--- src/rtl/gcd_host_if.sv ---
// Bundle of operand, GCD-processor and result handshake signals for gcd_host.
// master = surrounding environment, slave = the host itself.
interface gcd_host_if;
  logic       op_valid;
  logic       op_ready;
  logic [3:0] op_a;
  logic [3:0] op_b;
  logic [3:0] g_a;
  logic [3:0] g_b;
  logic       g_req;
  logic       g_avail;
  logic       g_busy;
  logic       g_valid;
  logic [3:0] g_gcd;
  logic       res_valid;
  logic       res_ready;
  logic [3:0] res_a;
  logic [3:0] res_b;
  logic [3:0] res_gcd;
  logic       res_err;
  logic [7:0] done_cnt;

  modport master (
    output op_valid, op_a, op_b, g_busy, g_valid, g_gcd, res_ready,
    input  op_ready, g_a, g_b, g_req, g_avail,
           res_valid, res_a, res_b, res_gcd, res_err, done_cnt
  );

  modport slave (
    input  op_valid, op_a, op_b, g_busy, g_valid, g_gcd, res_ready,
    output op_ready, g_a, g_b, g_req, g_avail,
           res_valid, res_a, res_b, res_gcd, res_err, done_cnt
  );
endinterface

--- src/rtl/gcd_host.sv ---
// GCD host: queues operand pairs, issues them one at a time to an external GCD
// processor, and holds each echoed result (or timeout error) for downstream.
module gcd_host #(
  parameter int unsigned DEPTH = 4,
  parameter int unsigned TMO   = 63
) (
  input logic       clk,
  input logic       rst_n,
  gcd_host_if.slave bus_io
);
  localparam int unsigned AW       = $clog2(DEPTH);
  localparam logic [7:0]  TMO_LAST = 8'(TMO - 1);

  typedef enum logic [1:0] {
    S_IDLE = 2'd0,
    S_REQ  = 2'd1,
    S_WAIT = 2'd2,
    S_HOLD = 2'd3
  } state_e;

  state_e      state_q, state_d;
  logic [3:0]  fifo_a_q [DEPTH];
  logic [3:0]  fifo_b_q [DEPTH];
  logic [AW:0] wr_ptr_q, wr_ptr_d;
  logic [AW:0] rd_ptr_q, rd_ptr_d;
  logic [7:0]  tmo_q, tmo_d;
  logic [3:0]  g_a_q, g_a_d, g_b_q, g_b_d;
  logic        g_req_q, g_req_d, g_avail_q, g_avail_d;
  logic        res_valid_q, res_valid_d, res_err_q, res_err_d;
  logic [3:0]  res_a_q, res_a_d, res_b_q, res_b_d, res_gcd_q, res_gcd_d;
  logic [7:0]  done_cnt_q, done_cnt_d;
  logic        full_s, empty_s, push_s, pop_s, active_s, cap_s, tmo_hit_s;

  // Pointers carry one extra wrap bit so full and empty are distinguishable.
  assign empty_s   = (wr_ptr_q == rd_ptr_q);
  assign full_s    = (wr_ptr_q[AW] != rd_ptr_q[AW]) &&
                     (wr_ptr_q[AW-1:0] == rd_ptr_q[AW-1:0]);
  assign push_s    = bus_io.op_valid && !full_s;
  assign pop_s     = (state_q == S_IDLE) && !empty_s && !res_valid_q;
  assign active_s  = (state_q == S_REQ) || (state_q == S_WAIT);
  assign cap_s     = ((state_q == S_REQ) && bus_io.g_busy && bus_io.g_valid) ||
                     ((state_q == S_WAIT) && bus_io.g_valid && g_avail_q);
  assign tmo_hit_s = active_s && (tmo_q == TMO_LAST) && !cap_s;

  assign bus_io.op_ready  = !full_s;
  assign bus_io.g_a       = g_a_q;
  assign bus_io.g_b       = g_b_q;
  assign bus_io.g_req     = g_req_q;
  assign bus_io.g_avail   = g_avail_q;
  assign bus_io.res_valid = res_valid_q;
  assign bus_io.res_a     = res_a_q;
  assign bus_io.res_b     = res_b_q;
  assign bus_io.res_gcd   = res_gcd_q;
  assign bus_io.res_err   = res_err_q;
  assign bus_io.done_cnt  = done_cnt_q;

  // FSM state register.
  always_ff @(posedge clk or negedge rst_n) begin
    if (!rst_n) begin
      state_q <= S_IDLE;
    end else begin
      state_q <= state_d;
    end
  end

  // FSM next-state logic; a capture or timeout always ends in HOLD.
  always_comb begin
    state_d = state_q;
    case (state_q)
      S_IDLE: begin
        if (pop_s) state_d = S_REQ;
        else       state_d = S_IDLE;
      end
      S_REQ: begin
        if (cap_s || tmo_hit_s)  state_d = S_HOLD;
        else if (bus_io.g_busy)  state_d = S_WAIT;
        else                     state_d = S_REQ;
      end
      S_WAIT: begin
        if (cap_s || tmo_hit_s) state_d = S_HOLD;
        else                    state_d = S_WAIT;
      end
      S_HOLD: begin
        if (!bus_io.g_valid && !bus_io.g_busy) state_d = S_IDLE;
        else                                   state_d = S_HOLD;
      end
      default: state_d = S_IDLE;
    endcase
  end

  // FSM output decode from the next state so g_req/g_avail come out registered.
  always_comb begin
    g_req_d   = 1'b0;
    g_avail_d = 1'b0;
    case (state_d)
      S_REQ:   g_req_d   = 1'b1;
      S_WAIT:  g_avail_d = 1'b1;
      default: begin
        g_req_d   = 1'b0;
        g_avail_d = 1'b0;
      end
    endcase
  end

  // Datapath next-state: FIFO pointers, issued operands, timeout and result.
  always_comb begin
    wr_ptr_d    = push_s ? (wr_ptr_q + {{AW{1'b0}}, 1'b1}) : wr_ptr_q;
    rd_ptr_d    = pop_s  ? (rd_ptr_q + {{AW{1'b0}}, 1'b1}) : rd_ptr_q;
    g_a_d       = g_a_q;
    g_b_d       = g_b_q;
    tmo_d       = tmo_q;
    res_valid_d = res_valid_q;
    res_err_d   = res_err_q;
    res_a_d     = res_a_q;
    res_b_d     = res_b_q;
    res_gcd_d   = res_gcd_q;
    done_cnt_d  = done_cnt_q;

    if (pop_s) begin
      g_a_d = fifo_a_q[rd_ptr_q[AW-1:0]];
      g_b_d = fifo_b_q[rd_ptr_q[AW-1:0]];
    end else begin
      g_a_d = g_a_q;
      g_b_d = g_b_q;
    end

    if (state_d != state_q) tmo_d = 8'd0;
    else if (active_s)      tmo_d = tmo_q + 8'd1;
    else                    tmo_d = tmo_q;

    if (cap_s) begin
      res_valid_d = 1'b1;
      res_err_d   = 1'b0;
      res_a_d     = g_a_q;
      res_b_d     = g_b_q;
      res_gcd_d   = bus_io.g_gcd;
      done_cnt_d  = done_cnt_q + 8'd1;
    end else if (tmo_hit_s) begin
      res_valid_d = 1'b1;
      res_err_d   = 1'b1;
      res_a_d     = g_a_q;
      res_b_d     = g_b_q;
      res_gcd_d   = 4'd0;
      done_cnt_d  = done_cnt_q + 8'd1;
    end else if (res_valid_q && bus_io.res_ready) begin
      res_valid_d = 1'b0;
    end else begin
      res_valid_d = res_valid_q;
    end
  end

  // Operand FIFO storage.
  always_ff @(posedge clk or negedge rst_n) begin
    if (!rst_n) begin
      for (int i = 0; i < DEPTH; i++) begin
        fifo_a_q[i] <= 4'd0;
        fifo_b_q[i] <= 4'd0;
      end
    end else if (push_s) begin
      fifo_a_q[wr_ptr_q[AW-1:0]] <= bus_io.op_a;
      fifo_b_q[wr_ptr_q[AW-1:0]] <= bus_io.op_b;
    end
  end

  // Datapath and output registers.
  always_ff @(posedge clk or negedge rst_n) begin
    if (!rst_n) begin
      wr_ptr_q    <= '0;
      rd_ptr_q    <= '0;
      g_a_q       <= 4'd0;
      g_b_q       <= 4'd0;
      g_req_q     <= 1'b0;
      g_avail_q   <= 1'b0;
      tmo_q       <= 8'd0;
      res_valid_q <= 1'b0;
      res_err_q   <= 1'b0;
      res_a_q     <= 4'd0;
      res_b_q     <= 4'd0;
      res_gcd_q   <= 4'd0;
      done_cnt_q  <= 8'd0;
    end else begin
      wr_ptr_q    <= wr_ptr_d;
      rd_ptr_q    <= rd_ptr_d;
      g_a_q       <= g_a_d;
      g_b_q       <= g_b_d;
      g_req_q     <= g_req_d;
      g_avail_q   <= g_avail_d;
      tmo_q       <= tmo_d;
      res_valid_q <= res_valid_d;
      res_err_q   <= res_err_d;
      res_a_q     <= res_a_d;
      res_b_q     <= res_b_d;
      res_gcd_q   <= res_gcd_d;
      done_cnt_q  <= done_cnt_d;
    end
  end
endmodule

--- src/flat_wrapper.sv ---
// flat-port wrapper written by rule: the top's interface ports become plain ports
module gcd_host_flat 
#(
  parameter int unsigned DEPTH = 4,
  parameter int unsigned TMO   = 63
)
  (clk, rst_n, bus_io_op_valid, bus_io_op_a, bus_io_op_b, bus_io_g_busy, bus_io_g_valid, bus_io_g_gcd, bus_io_res_ready, bus_io_op_ready, bus_io_g_a, bus_io_g_b, bus_io_g_req, bus_io_g_avail, bus_io_res_valid, bus_io_res_a, bus_io_res_b, bus_io_res_gcd, bus_io_res_err, bus_io_done_cnt);
  gcd_host_if bus_io_i ();
  input logic clk;
  input logic rst_n;
  input wire logic [$bits(bus_io_i.op_valid)-1:0] bus_io_op_valid;
  input wire logic [$bits(bus_io_i.op_a)-1:0] bus_io_op_a;
  input wire logic [$bits(bus_io_i.op_b)-1:0] bus_io_op_b;
  input wire logic [$bits(bus_io_i.g_busy)-1:0] bus_io_g_busy;
  input wire logic [$bits(bus_io_i.g_valid)-1:0] bus_io_g_valid;
  input wire logic [$bits(bus_io_i.g_gcd)-1:0] bus_io_g_gcd;
  input wire logic [$bits(bus_io_i.res_ready)-1:0] bus_io_res_ready;
  output wire logic [$bits(bus_io_i.op_ready)-1:0] bus_io_op_ready;
  output wire logic [$bits(bus_io_i.g_a)-1:0] bus_io_g_a;
  output wire logic [$bits(bus_io_i.g_b)-1:0] bus_io_g_b;
  output wire logic [$bits(bus_io_i.g_req)-1:0] bus_io_g_req;
  output wire logic [$bits(bus_io_i.g_avail)-1:0] bus_io_g_avail;
  output wire logic [$bits(bus_io_i.res_valid)-1:0] bus_io_res_valid;
  output wire logic [$bits(bus_io_i.res_a)-1:0] bus_io_res_a;
  output wire logic [$bits(bus_io_i.res_b)-1:0] bus_io_res_b;
  output wire logic [$bits(bus_io_i.res_gcd)-1:0] bus_io_res_gcd;
  output wire logic [$bits(bus_io_i.res_err)-1:0] bus_io_res_err;
  output wire logic [$bits(bus_io_i.done_cnt)-1:0] bus_io_done_cnt;
  assign bus_io_i.op_valid = bus_io_op_valid;
  assign bus_io_i.op_a = bus_io_op_a;
  assign bus_io_i.op_b = bus_io_op_b;
  assign bus_io_i.g_busy = bus_io_g_busy;
  assign bus_io_i.g_valid = bus_io_g_valid;
  assign bus_io_i.g_gcd = bus_io_g_gcd;
  assign bus_io_i.res_ready = bus_io_res_ready;
  assign bus_io_op_ready = bus_io_i.op_ready;
  assign bus_io_g_a = bus_io_i.g_a;
  assign bus_io_g_b = bus_io_i.g_b;
  assign bus_io_g_req = bus_io_i.g_req;
  assign bus_io_g_avail = bus_io_i.g_avail;
  assign bus_io_res_valid = bus_io_i.res_valid;
  assign bus_io_res_a = bus_io_i.res_a;
  assign bus_io_res_b = bus_io_i.res_b;
  assign bus_io_res_gcd = bus_io_i.res_gcd;
  assign bus_io_res_err = bus_io_i.res_err;
  assign bus_io_done_cnt = bus_io_i.done_cnt;
  gcd_host #(.DEPTH(DEPTH), .TMO(TMO)) u_core (.clk(clk), .rst_n(rst_n), .bus_io(bus_io_i));
endmodule
--- config.mk ---
export PLATFORM = ihp-sg13g2
export DESIGN_NAME = gcd_host_flat
export DESIGN_NICKNAME = d
export VERILOG_FILES = /design/src/rtl/gcd_host_if.sv /design/src/rtl/gcd_host.sv /design/src/flat_wrapper.sv
export SDC_FILE = /design/constraint.sdc
export NUM_CORES = 1
export LEC_CHECK = 0
export BUFFER_PORTS_ARGS = -buffer_cell sg13g2_buf_4
export CAP_MARGIN = 20
export CORE_MARGIN = 22
export CORE_UTILIZATION = 50
export DETAILED_ROUTE_END_ITERATION = 7
export PLACE_DENSITY = 0.76
export SYNTH_ARGS = -nofsm -noshare
export SYNTH_HDL_FRONTEND = slang
export SYNTH_SLANG_ARGS = --single-unit
--- constraint.sdc ---
create_clock -name clk -period 1.2 [get_ports clk]
set_clock_uncertainty 0.1 [all_clocks]
set_input_delay 0.12 -clock clk [delete_from_list [all_inputs] [get_ports clk]]
set_output_delay 0.12 -clock clk [all_outputs]
set_load 0.02 [all_outputs]
# After elaboration in Yosys (flattened, before gate mapping)
# Cells that the tools add are included.
[totals]
register_bits = 80
in_bits = 18
word_cells = 100
[classes]
n_addsub = 4
n_lt_le_gt_ge = 3
n_eq_ne = 10
mux = 33
n_bitwise = 2
reduce_logical = 26
[op_table]
columns = ["op", "count"]
rows = [
  ["$mux 4", 11],
  ["$bwmux 16", 2],
  ["$mux 8", 4],
  ["$add 8x1->8 const B", 2],
  ["$bmux 4 s2", 2],
  ["$logic_and 1x1->1", 13],
  ["$mux 1", 9],
  ["$demux 4 s2", 1],
  ["$eq 8x6->1 const B", 1],
  ["$pmux 2 s4", 1],
  ["$add 3x1->3 const B", 2],
  ["$eq 2x2->1 const B", 3],
  ["$ge 3x3->1 const B", 2],
  ["$logic_not 1->1", 6],
  ["$mux 2", 3],
  ["$not 2->3", 2],
  ["$eq 2x1->1 const B", 2],
  ["$reduce_bool 2->1", 2],
  ["$eq 3x3->1", 1],
  ["$logic_or 1x1->1", 3],
  ["$lt 3x1->1 const B", 1],
  ["$reduce_bool 3->1", 1],
  ["$eq 2x2->1", 1],
  ["$logic_not 2->1", 1],
  ["other kinds (2)", 2],
]

# Logic depth before layout (Yosys ltp)
# Gate-level depths: netlist of the first run.
[logic_depth]
ltp_word = 11
mapped_depth = 7
mapped_depth_nobuf = 4

# Worst setup path before layout of the first run
# Ideal clock, no wire load.
[synth_timing]
path_kind = "reg-to-reg"
startpoint = "reg u_core.state_q[0]"
endpoint = "reg u_core.res_a_q[0], in the netlist u_core.bus_io.res_a[0]"
setup_ns = 0.119
t_arrival_ns = 1.079
required_ns = 0.981
setup_slack_ns = -0.098
path_stages_with_launch = 8
n_path_buf = 3
path_cell_list = "dfrbpq_1 -> buf_8 -> xor2_1 -> nand4_1 -> buf_4 -> and2_1 -> buf_8 -> mux2_1"
[synth_between]
elab_chain_len = 7
word_cells_on_any_way = 13
[synth_rtl]
columns = ["item", "line_no", "rtl"]
rows = [
  ["start: declaration", "gcd_host.sv:21", "state_e state_q, state_d;"],
  ["start signal: assignment", "gcd_host.sv:62", "state_q <= state_d;"],
  ["$eq 2x1->1 or $eq 2x2->1 (tied branches)", "gcd_host.sv:40, gcd_host.sv:41, gcd_host.sv:42", ""],
  ["$logic_and 1x1->1, on equally long branches (2 in a row)", "gcd_host.sv:41, gcd_host.sv:42", ""],
  ["$logic_or 1x1->1", "gcd_host.sv:41", "assign cap_s = ((state_q == S_REQ) && bus_io.g_busy && bus_io.g_valid) ||"],
  ["$logic_not 1->1", "gcd_host.sv:43", "assign tmo_hit_s = active_s && (tmo_q == TMO_LAST) && !cap_s;"],
  ["$logic_and 1x1->1", "gcd_host.sv:43", ""],
  ["$reduce_bool 2->1 (no source line)", "--", ""],
  ["end signal: assignment", "gcd_host.sv:191", "res_a_q <= res_a_d;"],
  ["end: declaration", "gcd_host.sv:30", "logic [3:0] res_a_q, res_a_d, res_b_q, res_b_d, res_gcd_q, res_gcd_d;"],
]
# Parallel ways exist; a longest one is shown, timed or not.
# A chain may end at the register's enable or synchronous reset.

# Worst setup path after layout of the first run
[layout_timing]
startpoint = "reg u_core.rd_ptr_q[2]"
endpoint = "reg u_core.fifo_a_q[3] (netlist name)"
[layout_between]
elab_chain_len = 4
[layout_rtl]
columns = ["item", "line_no", "rtl"]
rows = [
  ["start: declaration", "gcd_host.sv:25", "logic [AW:0] rd_ptr_q, rd_ptr_d;"],
  ["start signal: assignment", "gcd_host.sv:183", "rd_ptr_q <= rd_ptr_d;"],
  ["$ne 1x1->1", "gcd_host.sv:36", "assign full_s = (wr_ptr_q[AW] != rd_ptr_q[AW]) &&"],
  ["$logic_and 1x1->1", "gcd_host.sv:36", ""],
  ["$logic_not 1->1", "gcd_host.sv:38", "assign push_s = bus_io.op_valid && !full_s;"],
  ["$logic_and 1x1->1", "gcd_host.sv:38", ""],
  ["end signal: indexed assignment", "gcd_host.sv:160", "fifo_a_q[wr_ptr_q[AW-1:0]] <= bus_io.op_a;"],
  ["end: declaration", "gcd_host.sv:22", "logic [3:0] fifo_a_q [DEPTH];"],
]
# Every way passes these cells.

==> results of run 1 <==
[cell usage in the layout (no fill, tap or decap), types with 4 or more instances in the layout]
cell type	netlist	final
a21oi_1	11	6
mux4_1	8	8
buf_8	2	23
mux2_1	49	49
and4_1	9	9
inv_1	10	10
a21oi_2	0	5
nand2_1	11	9
dlygate4sd3_1	0	17
xnor2_1	17	17
nand2b_1	4	4
buf_4	1	59
nand3_1	8	8
or2_1	4	4
buf_2	2	7
nand4_1	13	13
dfrbpq_2	0	6
dfrbpq_1	80	74
o21ai_1	7	7
buf_1	10	37
xor2_1	9	9
[stage by stage]
stage,hold slack (ps),TNS (ps),area [µm²]
2_1_floorplan,93.8,-1550,6470
4_1_cts,185,-2.27,8180
3_5_place_dp,172,-309,7500
6_report,180,0,8370
5_1_grt,191,-583,8370
3_3_place_gp,173,-2.60,7500
[worst min path at each step]
stage / start / end / slack, ps / depth (start not counted)
finish: u_core.bus_io.done_cnt[7] / u_core.bus_io.done_cnt[7] / 180 / 1
global route: bus_io_res_ready / u_core.bus_io.res_valid / 190 / 3
CTS: u_core.bus_io.done_cnt[7] / u_core.bus_io.done_cnt[7] / 180 / 1
detailed placement: bus_io_res_ready / u_core.bus_io.res_valid / 170 / 2
global placement: u_core.bus_io.done_cnt[7] / u_core.bus_io.done_cnt[7] / 170 / 1
floorplan: bus_io_res_ready / u_core.bus_io.res_valid / 90 / 1
[per-layer routing]
layer   global-route usage [%]  vias to the layer above  part of all wire (%)
Metal2                    15.2                     1093                    54
Metal4                       0                        0                  0.92
Metal1                       -                     1284                     -
Metal3                    9.83                       27                    45
Metal5                       0                        -                     0
[where the power goes]
group          switching [W]  total, W  internal (W)
combinational        0.00150   0.00368       0.00218
sequential          0.000540   0.00588       0.00534
clock               0.000637   0.00164       0.00100
[timing repair]
| item | 4_1_cts | 5_1_grt |
|---|---|---|
| pin swaps | 2 | 18 |
| endpoints found under the setup margin | 25 | 72 |
| gates resized for setup | 5 | 25 |
| endpoints found under the hold margin | 47 | 0 |
| setup buffers | 0 | 11 |
| hold buffers | 17 | 0 |
[layout make-up]
class / count / area (µm²)
clock buffers: 17 / 392
inverters: 10 / 54.4
repair buffers: 126 / 1620
fillers: 540 / 4050
flip-flops and latches: 80 / 3930
multi-input cells: 161 / 2380
[sequential cells by signal, indices dropped and copies added, names as in the netlist]
name and flops:
u_core.fifo_a_q 16, u_core.fifo_b_q 16, u_core.bus_io.done_cnt 8, u_core.tmo_q 8, u_core.bus_io.g_a 4, u_core.bus_io.g_b 4, u_core.bus_io.res_a 4, u_core.bus_io.res_b 4
u_core.bus_io.res_gcd 4, u_core.rd_ptr_q 3, u_core.wr_ptr_q 3, u_core.state_q 2, u_core.bus_io.g_avail 1, u_core.bus_io.g_req 1, u_core.bus_io.res_err 1, u_core.bus_io.res_valid 1
[cells by family (layout without fill, tap and decap cells)]
family,Yosys count,after routing,synth area share [%]
flip-flops,80,80,60.6
AND/OR/NAND/NOR,59,59,9.18
multiplexers,57,57,18.5
XOR/XNOR,26,26,5.84
buffers and inverters,25,153,3.20
AO/OA/AOI/OAI,19,19,2.72
[worst reg2reg max path, delay by kind of cell, from the launching register on]
family                    cells  stage delay, ps
muxes                         1             140
and+or+nand+nor               2             260
DFF                           1             200
buffers and inverters         2             260
xor gates and xnor gates      1             100
==> impl_results.md, run 1 <==
- Outcome: complete, but fails checks
- Failing checks: fanout limit
- CP endpoint: u_core.fifo_a_q[3]
- Worst vdd ir: 0.0238 V
- Num rows: 29
- Slew @ Worst Pin: 246 ps
- Metal2 wire length: 5860 µm
- Power Total: 0.0112 W
- Max stage delay on crit path: 200 ps
- DP Cell Count: 350
- GPL Wtd Cong: 0.484
- Crit path buffers/inverters: 2
- Initial antenna violation count: 0
- Final Hold Viols: 0
- Warnings, synthesis: 1
- Crit-path cells: xnor2_1 -> nand3b_1 -> buf_4 -> nand4_1 -> buf_4 -> mux2_1
- Wire length on Metal4: 99 µm
- Synthesis-stage register bit count: 80
- Routed len/inst: 27.4 µm
- Seq/Total Area, Yosys: 60.6%
- Tap cells: 0
- Routed wl Metal3: 4860 µm
- Dpl hpwl: 8220 µm
- Pre-CTS WS: -59.6 ps
- Critical path launch point type: flop
- Vias per cell: 6.10
- Crit-path most repeated cell: buf_4
- Commonest cells post-synth: dfrbpq_1 (80), mux2_1 (49), xnor2_1 (17)
- Remaining Overflow, GRT: 0
- Max-slew headroom: 90.2%
- DRT Pass-1 Iters: 4
- Cell depth of the worst setup path: 6
- Worst r2r dst: u_core.fifo_a_q[3]
- Initial Utilization: 52.1%
- Fraction of layout cells with a size suffix above 1: 26.1%
- Core ar.: 12400 µm²
- Vias in the first global route: 2502
- Final Cycle Share: 98.0%
- Root Driver: buf_4
- CTS tree: built
- Antenna cells: 0
- Critical path class: reg -> reg
- Yosys top cell area share: 60.6%
- Crit-path max FO: 8
- Cts bufs inserted: 17
- # DRC: 0
- Post-Layout Cell Count: 394
- Worst Slack Setup Final: 23.7 ps
- WL final: 10800 µm
- Worst r2r src: u_core.rd_ptr_q[2]
- Hold WC Path Type: reg -> reg
- R2r setup slk: 20 ps
- Most common cell in the netlist: dfrbpq_1
- IO buf count: 50
- Mapped Nets: 284
- Clk slew on worst S/H paths: 30 ps
- Worst Setup End Kind: flop
- Final antenna-violating net count: 0
- Die area: 24900 µm²
- DR iter-0 viols: 90
- Pins over their fanout limit: 1
- Critical path's top delay family: simple AND/OR/NAND/NOR gates
- I/O pins: 51
- Worst-case clock buffer depth: 2
- First-pass GRT wire length: 16700 µm
- GRT Overall Usage: 6.11%
- Crit path time final: 1180 ps
- Top_reg_cell synth: dfrbpq_1
- Pleak: 327 nW
- Max-Cap Viols: 0
- R2R cell count: 6
- P per Cell Area: 1340 nW/µm²
- Post-Syn Area: 6470 µm²
- Distinct cell type count after synthesis: 23
- Synth Instances: 266
- CP max-delay cell: dfrbpq_2
- Crit path from: u_core.rd_ptr_q[2]
- Post-synth top area cell: dfrbpq_1
- Final Max Tran Viols: 0
- CP arrival: 1290 ps
- Required time worst endpoint: 1310 ps
- Ranking of synthesized cells by area: dfrbpq_1 (61%), mux2_1 (14%), mux4_1 (4.7%), xnor2_1 (3.8%), nand4_1 (2.2%)
- Via Count: 2404
- Die Height: 158 µm
- CTS HTree Levels: 4
- Largest net degree at the start of global routing: 17
- Area growth from synthesis to layout: 29.4%
- Skew-Pair Late Insertion Delay: 330 ps
- Fmax: 850 MHz
- Syn avg cell area: 24.3 µm²
- Setup violators final: 0
- Final Util: 67.4%
- Die W: 158 µm
- Final #Nets: 414
- RSZ-0062 raised after global routing: yes
- Clock Sinks: 80
(Power assumes the default switching activity.)
==> inputs of run 2 (changes only) <==
==> constraint.sdc (replaced) <==
create_clock -name clk -period 1.2 [get_ports clk]
set_clock_uncertainty 0.1 [all_clocks]
set_input_delay 0.06 -clock clk [delete_from_list [all_inputs] [get_ports clk]]
set_output_delay 0.06 -clock clk [all_outputs]
set_load 0.02 [all_outputs]
==> impl_results.md, run 2 (synthesis results as in run 1) <==
- Outcome: complete, but fails checks
- Failing checks: fanout limit
- Die W: 158 µm (unchanged)
- HP Start: bus_io_res_ready
- Die Height: 158 µm (unchanged)
- Max-Cap Viols: 0 (unchanged)
- Required time worst endpoint: 1320 ps (about the same)
- Final Cycle Share: 98.0% (about the same)
- Clk slew on worst S/H paths: 30 ps (about the same)
- Register area: 3930 µm² (about the same)
- Worst-case clock buffer depth: 2 (unchanged)
- DR iter-0 viols: 125 (+39%)
- Critical path launch point type: flop
- I/O pins: 51 (unchanged)
- Crit-path max FO: 8 (unchanged)
- CTS tree: built
- CP arrival: 1290 ps (about the same)
- Cts bufs inserted: 17 (unchanged)
- Crit path from: u_core.rd_ptr_q[2]
- Vias in the first global route: 2574 (+2.9%)
- Pins over their fanout limit: 1 (unchanged)
- Setup violators final: 0 (unchanged)
- WL final: 10500 µm (-3.3%)
- Min Hold Slack: 160 ps (-19.4 ps)
- Critical path class: reg -> reg
- Hold WC Path Type: in -> reg
- Initial antenna violation count: 0 (unchanged)
- Antenna cells: 0 (unchanged)
- Area of the multi-input gates: 2390 µm² (+0.53%)
- Worst vdd ir: 0.0227 V (-4.8%)
- Die area: 24900 µm² (unchanged)
- Routed len/inst: 26.7 µm (-2.8%)
- Vias per cell: 5.99 (-1.8%)
- Fmax: 850 MHz (about the same)
- CTS HTree Levels: 4 (unchanged)
- Placed cell areas: 7500 µm² (about the same)
- GPL Wtd Cong: 0.483 (-0.14%)
- Via Count: 2348 (-2.3%)
- DRT Pass-1 Iters: 6 (+2)
- Total Neg Setup Slack: 0 ps (unchanged)
- GRT Overall Usage: 6.04% (-0.065 points)
- Root Driver: buf_4
- Fraction of layout cells with a size suffix above 1: 26.0% (-0.12 points)
- # DRC: 0 (unchanged)
- Skew-Pair Late Insertion Delay: 330 ps (about the same)
- First-pass GRT wire length: 16500 µm (-1.6%)
- R2r setup slk: 20 ps (about the same)
- Worst r2r src: u_core.rd_ptr_q[2]
- Final antenna-violating net count: 0 (unchanged)
- Clock Sinks: 80 (unchanged)
- RSZ-0062 raised after global routing: yes
- Most frequent cells in the layout: dfrbpq_1 (76), buf_4 (55), mux2_1 (49)
- Commonest non-fill, non-tap cell in the layout: dfrbpq_1
- Initial Utilization: 52.1% (unchanged)
- Post-route cell area: 8310 µm² (-0.69%)
- Pleak: 332 nW (+1.3%)
- Power Total: 0.0111 W (-0.61%)
- Final Hold Viols: 0 (unchanged)
- Remaining Overflow, GRT: 0 (unchanged)
- Max-slew headroom: 91.1% (+0.85 points)
- Final Max Tran Viols: 0 (unchanged)
- Largest net degree at the start of global routing: 17 (unchanged)
- Slew @ Worst Pin: 224 ps (-21.4 ps)
- Area growth from synthesis to layout: 28.5%
- Top flop regs: u_core.fifo_a_q (16), u_core.fifo_b_q (16)
- Crit path time final: 1180 ps (-0.106 ps)
- Core ar.: 12400 µm² (unchanged)
- IO buf count: 50 (unchanged)
- Tap cells: 0 (unchanged)
- Num rows: 29 (unchanged)
- Dpl hpwl: 7910 µm (-3.7%)
- Final #Nets: 412 (-0.48%)
- Worst Setup End Kind: flop
- Fillcell total: 540 (unchanged)
- P per Cell Area: 1340 nW/µm² (about the same)
==> run 2: through the flow <==
stage / setup slack [ps] / std cells / utilization (%)
after CTS: 5.32 / 384 / 65.8
after global placement: 9.67 / 350 / 60.4
final: 23.8 / 392 / 66.9
after detailed placement: -26.2 / 350 / 60.4
after global routing: -57.1 / 392 / 66.9
after floorplan: -97.5 / 266 / -
==> run 2: final cells by class <==
type                       count  area share, %
timing repair buffer         124           18.6
inverter                      10          0.655
clock buffer                  17           4.72
multi-input combinational    161           28.7
sequential                    80           47.2
==> run 2: routing by layer <==
metal   wire length [µm]  share of wire, %  global-route usage (%)
Metal2              5520                53                    14.8
Metal3              4780                46                    9.94
Metal4               161               1.5                       0
Metal5                 0                 0                       0
==> run 2: power by group <==
part           total (W)  switching, W  internal (W)
Clock            0.00165      0.000642       0.00100
Sequential       0.00586      0.000524       0.00533
Combinational    0.00363       0.00148       0.00214
Total             0.0111       0.00265       0.00848
==> run 2: worst paths after layout <==
| kind | cells after the start | endpoint |
|---|---|---|
| setup / recovery | 6 | u_core.fifo_a_q[8] |
| hold / removal | 3 | u_core.bus_io.res_valid |
| setup reg to reg | 6 | u_core.fifo_a_q[8] |
| hold reg to reg | 1 | u_core.bus_io.done_cnt[7] |
| max in group asynchronous | 4 | u_core.tmo_q[7] |
| min in group asynchronous | 2 | u_core.fifo_a_q[15] |
==> run 2: repair_timing <==
action,in CTS,in global routing
gates resized for setup,2,19
pin swaps,0,10
endpoints found under the setup margin,8,68
hold buffers,17,0
setup buffers,0,8
hold endpoints to repair,61,0
==> run 2: critical path, stage by stage (launching register included) <==
cell      delay (ps)
dfrbpq_2         190
xnor2_1          100
nand3b_1         100
buf_4            110
nand4_1          170
buf_8            140
mux2_1           140
==> inputs of run 3 (changes only) <==
Settings changed: MAX_ROUTING_LAYER from default to Metal4, PLACE_DENSITY 0.76 to 0.78.
==> impl_results.md, run 3 (synthesis results as in run 1) <==
- Crit-path most repeated cell: xor2_1
- Most frequent cells in the layout: dfrbpq_1 (76), buf_4 (55), mux2_1 (49)
- Max-slew headroom: 91.2% (+0.17 points)
- Vias per cell: 6.05 (+1.1%)
- Pleak: 328 nW (-1.0%)
- # DRC: 0 (unchanged)
- Crit path time final: 1180 ps (+1.80 ps)
- RSZ-0062 raised after global routing: yes
- Critical path's top delay family: XOR/XNOR gates
- Top flop regs: u_core.fifo_a_q (16), u_core.fifo_b_q (16)
- I/O pins: 51 (unchanged)
- Worst-case clock buffer depth: 2 (unchanged)
- Final antenna-violating net count: 0 (unchanged)
- Fillcell total: 535 (-0.93%)
- Max-Cap Viols: 0 (unchanged)
- Area growth from synthesis to layout: 30.0%
- Final Max Tran Viols: 0 (unchanged)
- Pins over their fanout limit: 1 (unchanged)
- Crit-path max FO: 6 (-2)
- Failing checks: fanout limit
- Initial Utilization: 52.1% (unchanged)
- Initial antenna violation count: 0 (unchanged)
- Clk slew on worst S/H paths: 30 ps (about the same)
- First-pass GRT wire length: 17300 µm (+5.3%)
- Die area: 24900 µm² (unchanged)
- Num rows: 29 (unchanged)
- Remaining Overflow, GRT: 0 (unchanged)
- Fmax: 849 MHz (-0.15%)
- WL final: 11200 µm (+6.8%)
- Final Hold Viols: 0 (unchanged)
- Wire length on Metal4: 44 µm (-73%)
- CTS tree: built
- CTS HTree Levels: 4 (unchanged)
- DR iter-0 viols: 119 (-4.8%)
- Max stage delay on crit path: 220 ps (+30 ps)
- Final Cycle Share: 98.2% (+0.15 points)
- Largest net degree at the start of global routing: 17 (unchanged)
- Final #Nets: 417 (+1.2%)
- Metal2 wire length: 6120 µm (+11%)
- Fraction of layout cells with a size suffix above 1: 25.7% (-0.33 points)
- Die Height: 158 µm (unchanged)
- Crit-path cells: xor2_1 -> nand4_1 -> buf_2 -> buf_8 -> a21oi_2 -> xor2_1
- Tap cells: 0 (unchanged)
- GRT Overall Usage: 8.68% (+2.6 points)
- Worst Slack Setup Final: 22.0 ps (-1.80 ps)
- Slew @ Worst Pin: 220 ps (-4.20 ps)
- Setup violators final: 0 (unchanged)
- IO buf count: 50 (unchanged)
- Die W: 158 µm (unchanged)
- Core ar.: 12400 µm² (unchanged)
- CP max-delay cell: dfrbpq_2
- GPL Wtd Cong: 0.602 (+25%)
- Final Util: 67.7% (+0.75 points)
- CP arrival: 1280 ps (about the same)
- Commonest non-fill, non-tap cell in the layout: dfrbpq_1
- Antenna cells: 0 (unchanged)
- Worst vdd ir: 0.0127 V (-44%)
- Skew-Pair Late Insertion Delay: 330 ps (about the same)
- Clock Sinks: 80 (unchanged)
- Via Count: 2403 (+2.3%)
- DP Cell Count: 350 (unchanged)
- Hold WC Path Type: in -> reg
- Critical path launch point type: flop
- Post-Layout Cell Count: 397 (+1.3%)
- Routed wl Metal3: 5000 µm (+4.7%)
- Pre-CTS WS: -12.0 ps (+14.2 ps)
- P per Cell Area: 1340 nW/µm² (+0.25%)
- Routed len/inst: 28.1 µm (+5.5%)
- DRT Pass-1 Iters: 4 (-2)
- Required time worst endpoint: 1300 ps (-20 ps)
- Root Driver: buf_4
- Outcome: complete, but fails checks
- Dpl hpwl: 8060 µm (+1.9%)
- Crit path buffers/inverters: 2 (unchanged)
- Vias in the first global route: 2683 (+4.2%)
- Critical path class: reg -> reg
- Worst Setup End Kind: flop
- Cts bufs inserted: 17 (unchanged)
[run 3: changes by cell type in the layout (fill, tap and decap cells not counted)]
cell	previous run	this run
a21oi_1	4	5
buf_1	36	41
buf_8	21	25
a21oi_2	7	6
nand2_1	10	9
nand2_2	1	2
buf_2	12	8
[run 3: report_power, final]
part           total, W  internal [W]  switching, W
logic           0.00376       0.00220       0.00155
registers       0.00587       0.00533      0.000537
clock network   0.00165       0.00100      0.000649
total            0.0113       0.00854       0.00274
[run 3: path summary, 6_finish.rpt]
check	from	endpoint	slack [ps]	depth (start not counted)
setup reg to reg	u_core.state_q[0]	u_core.bus_io.done_cnt[4]	20	6
setup / recovery	u_core.state_q[0]	u_core.bus_io.done_cnt[4]	20	6
max in group asynchronous	rst_n	u_core.fifo_b_q[0]	380	4
hold reg to reg	u_core.bus_io.done_cnt[7]	u_core.bus_io.done_cnt[7]	180	1
min in group asynchronous	rst_n	u_core.bus_io.g_b[0]	210	2
hold / removal	bus_io_res_ready	u_core.bus_io.res_valid	150	3
[run 3: through the flow]
stage / hold slack (ps) / setup TNS [ps] / total power, W / instance area, µm²
floorplan: 33.8 / -1550 / 0.00803 / 6470
global placement: 117 / 0 / 0.00932 / 7510
detailed placement: 124 / -41.0 / 0.00942 / 7510
CTS: 146 / 0 / 0.0112 / 8200
global route: 150 / -1020 / 0.0118 / 8400
finish: 155 / 0 / 0.0113 / 8400
[run 3: layout make-up]
| cell class | count | area (µm²) | area share (%) |
|---|---|---|---|
| multi-input cells | 161 | 2390 | 28.4 |
| flip-flops and latches | 80 | 3930 | 46.7 |
| clock buffers | 17 | 392 | 4.66 |
| repair buffers | 129 | 1640 | 19.6 |
| inverters | 10 | 54.4 | 0.648 |
[run 3: tightest hold or removal path, stage by stage]
cell	delay [ps]
dlygate4sd3_1	350
buf_4	90
o21ai_1	50
[run 3: layer usage]
metal   part of all wire, %  up-vias  track usage, %
Metal5                    0        -               -
Metal4                 0.39        0               0
Metal3                   45       24            10.3
Metal2                   55     1096            15.3
Metal1                    -     1283               -
[run 3: repair_timing]
item	4_1_cts	5_1_grt
setup endpoints to repair	15	68
setup buffers	3	10
pin swaps	3	20
hold buffers	17	0
hold endpoints to repair	52	0
gates resized for setup	1	25
cloned	0	0
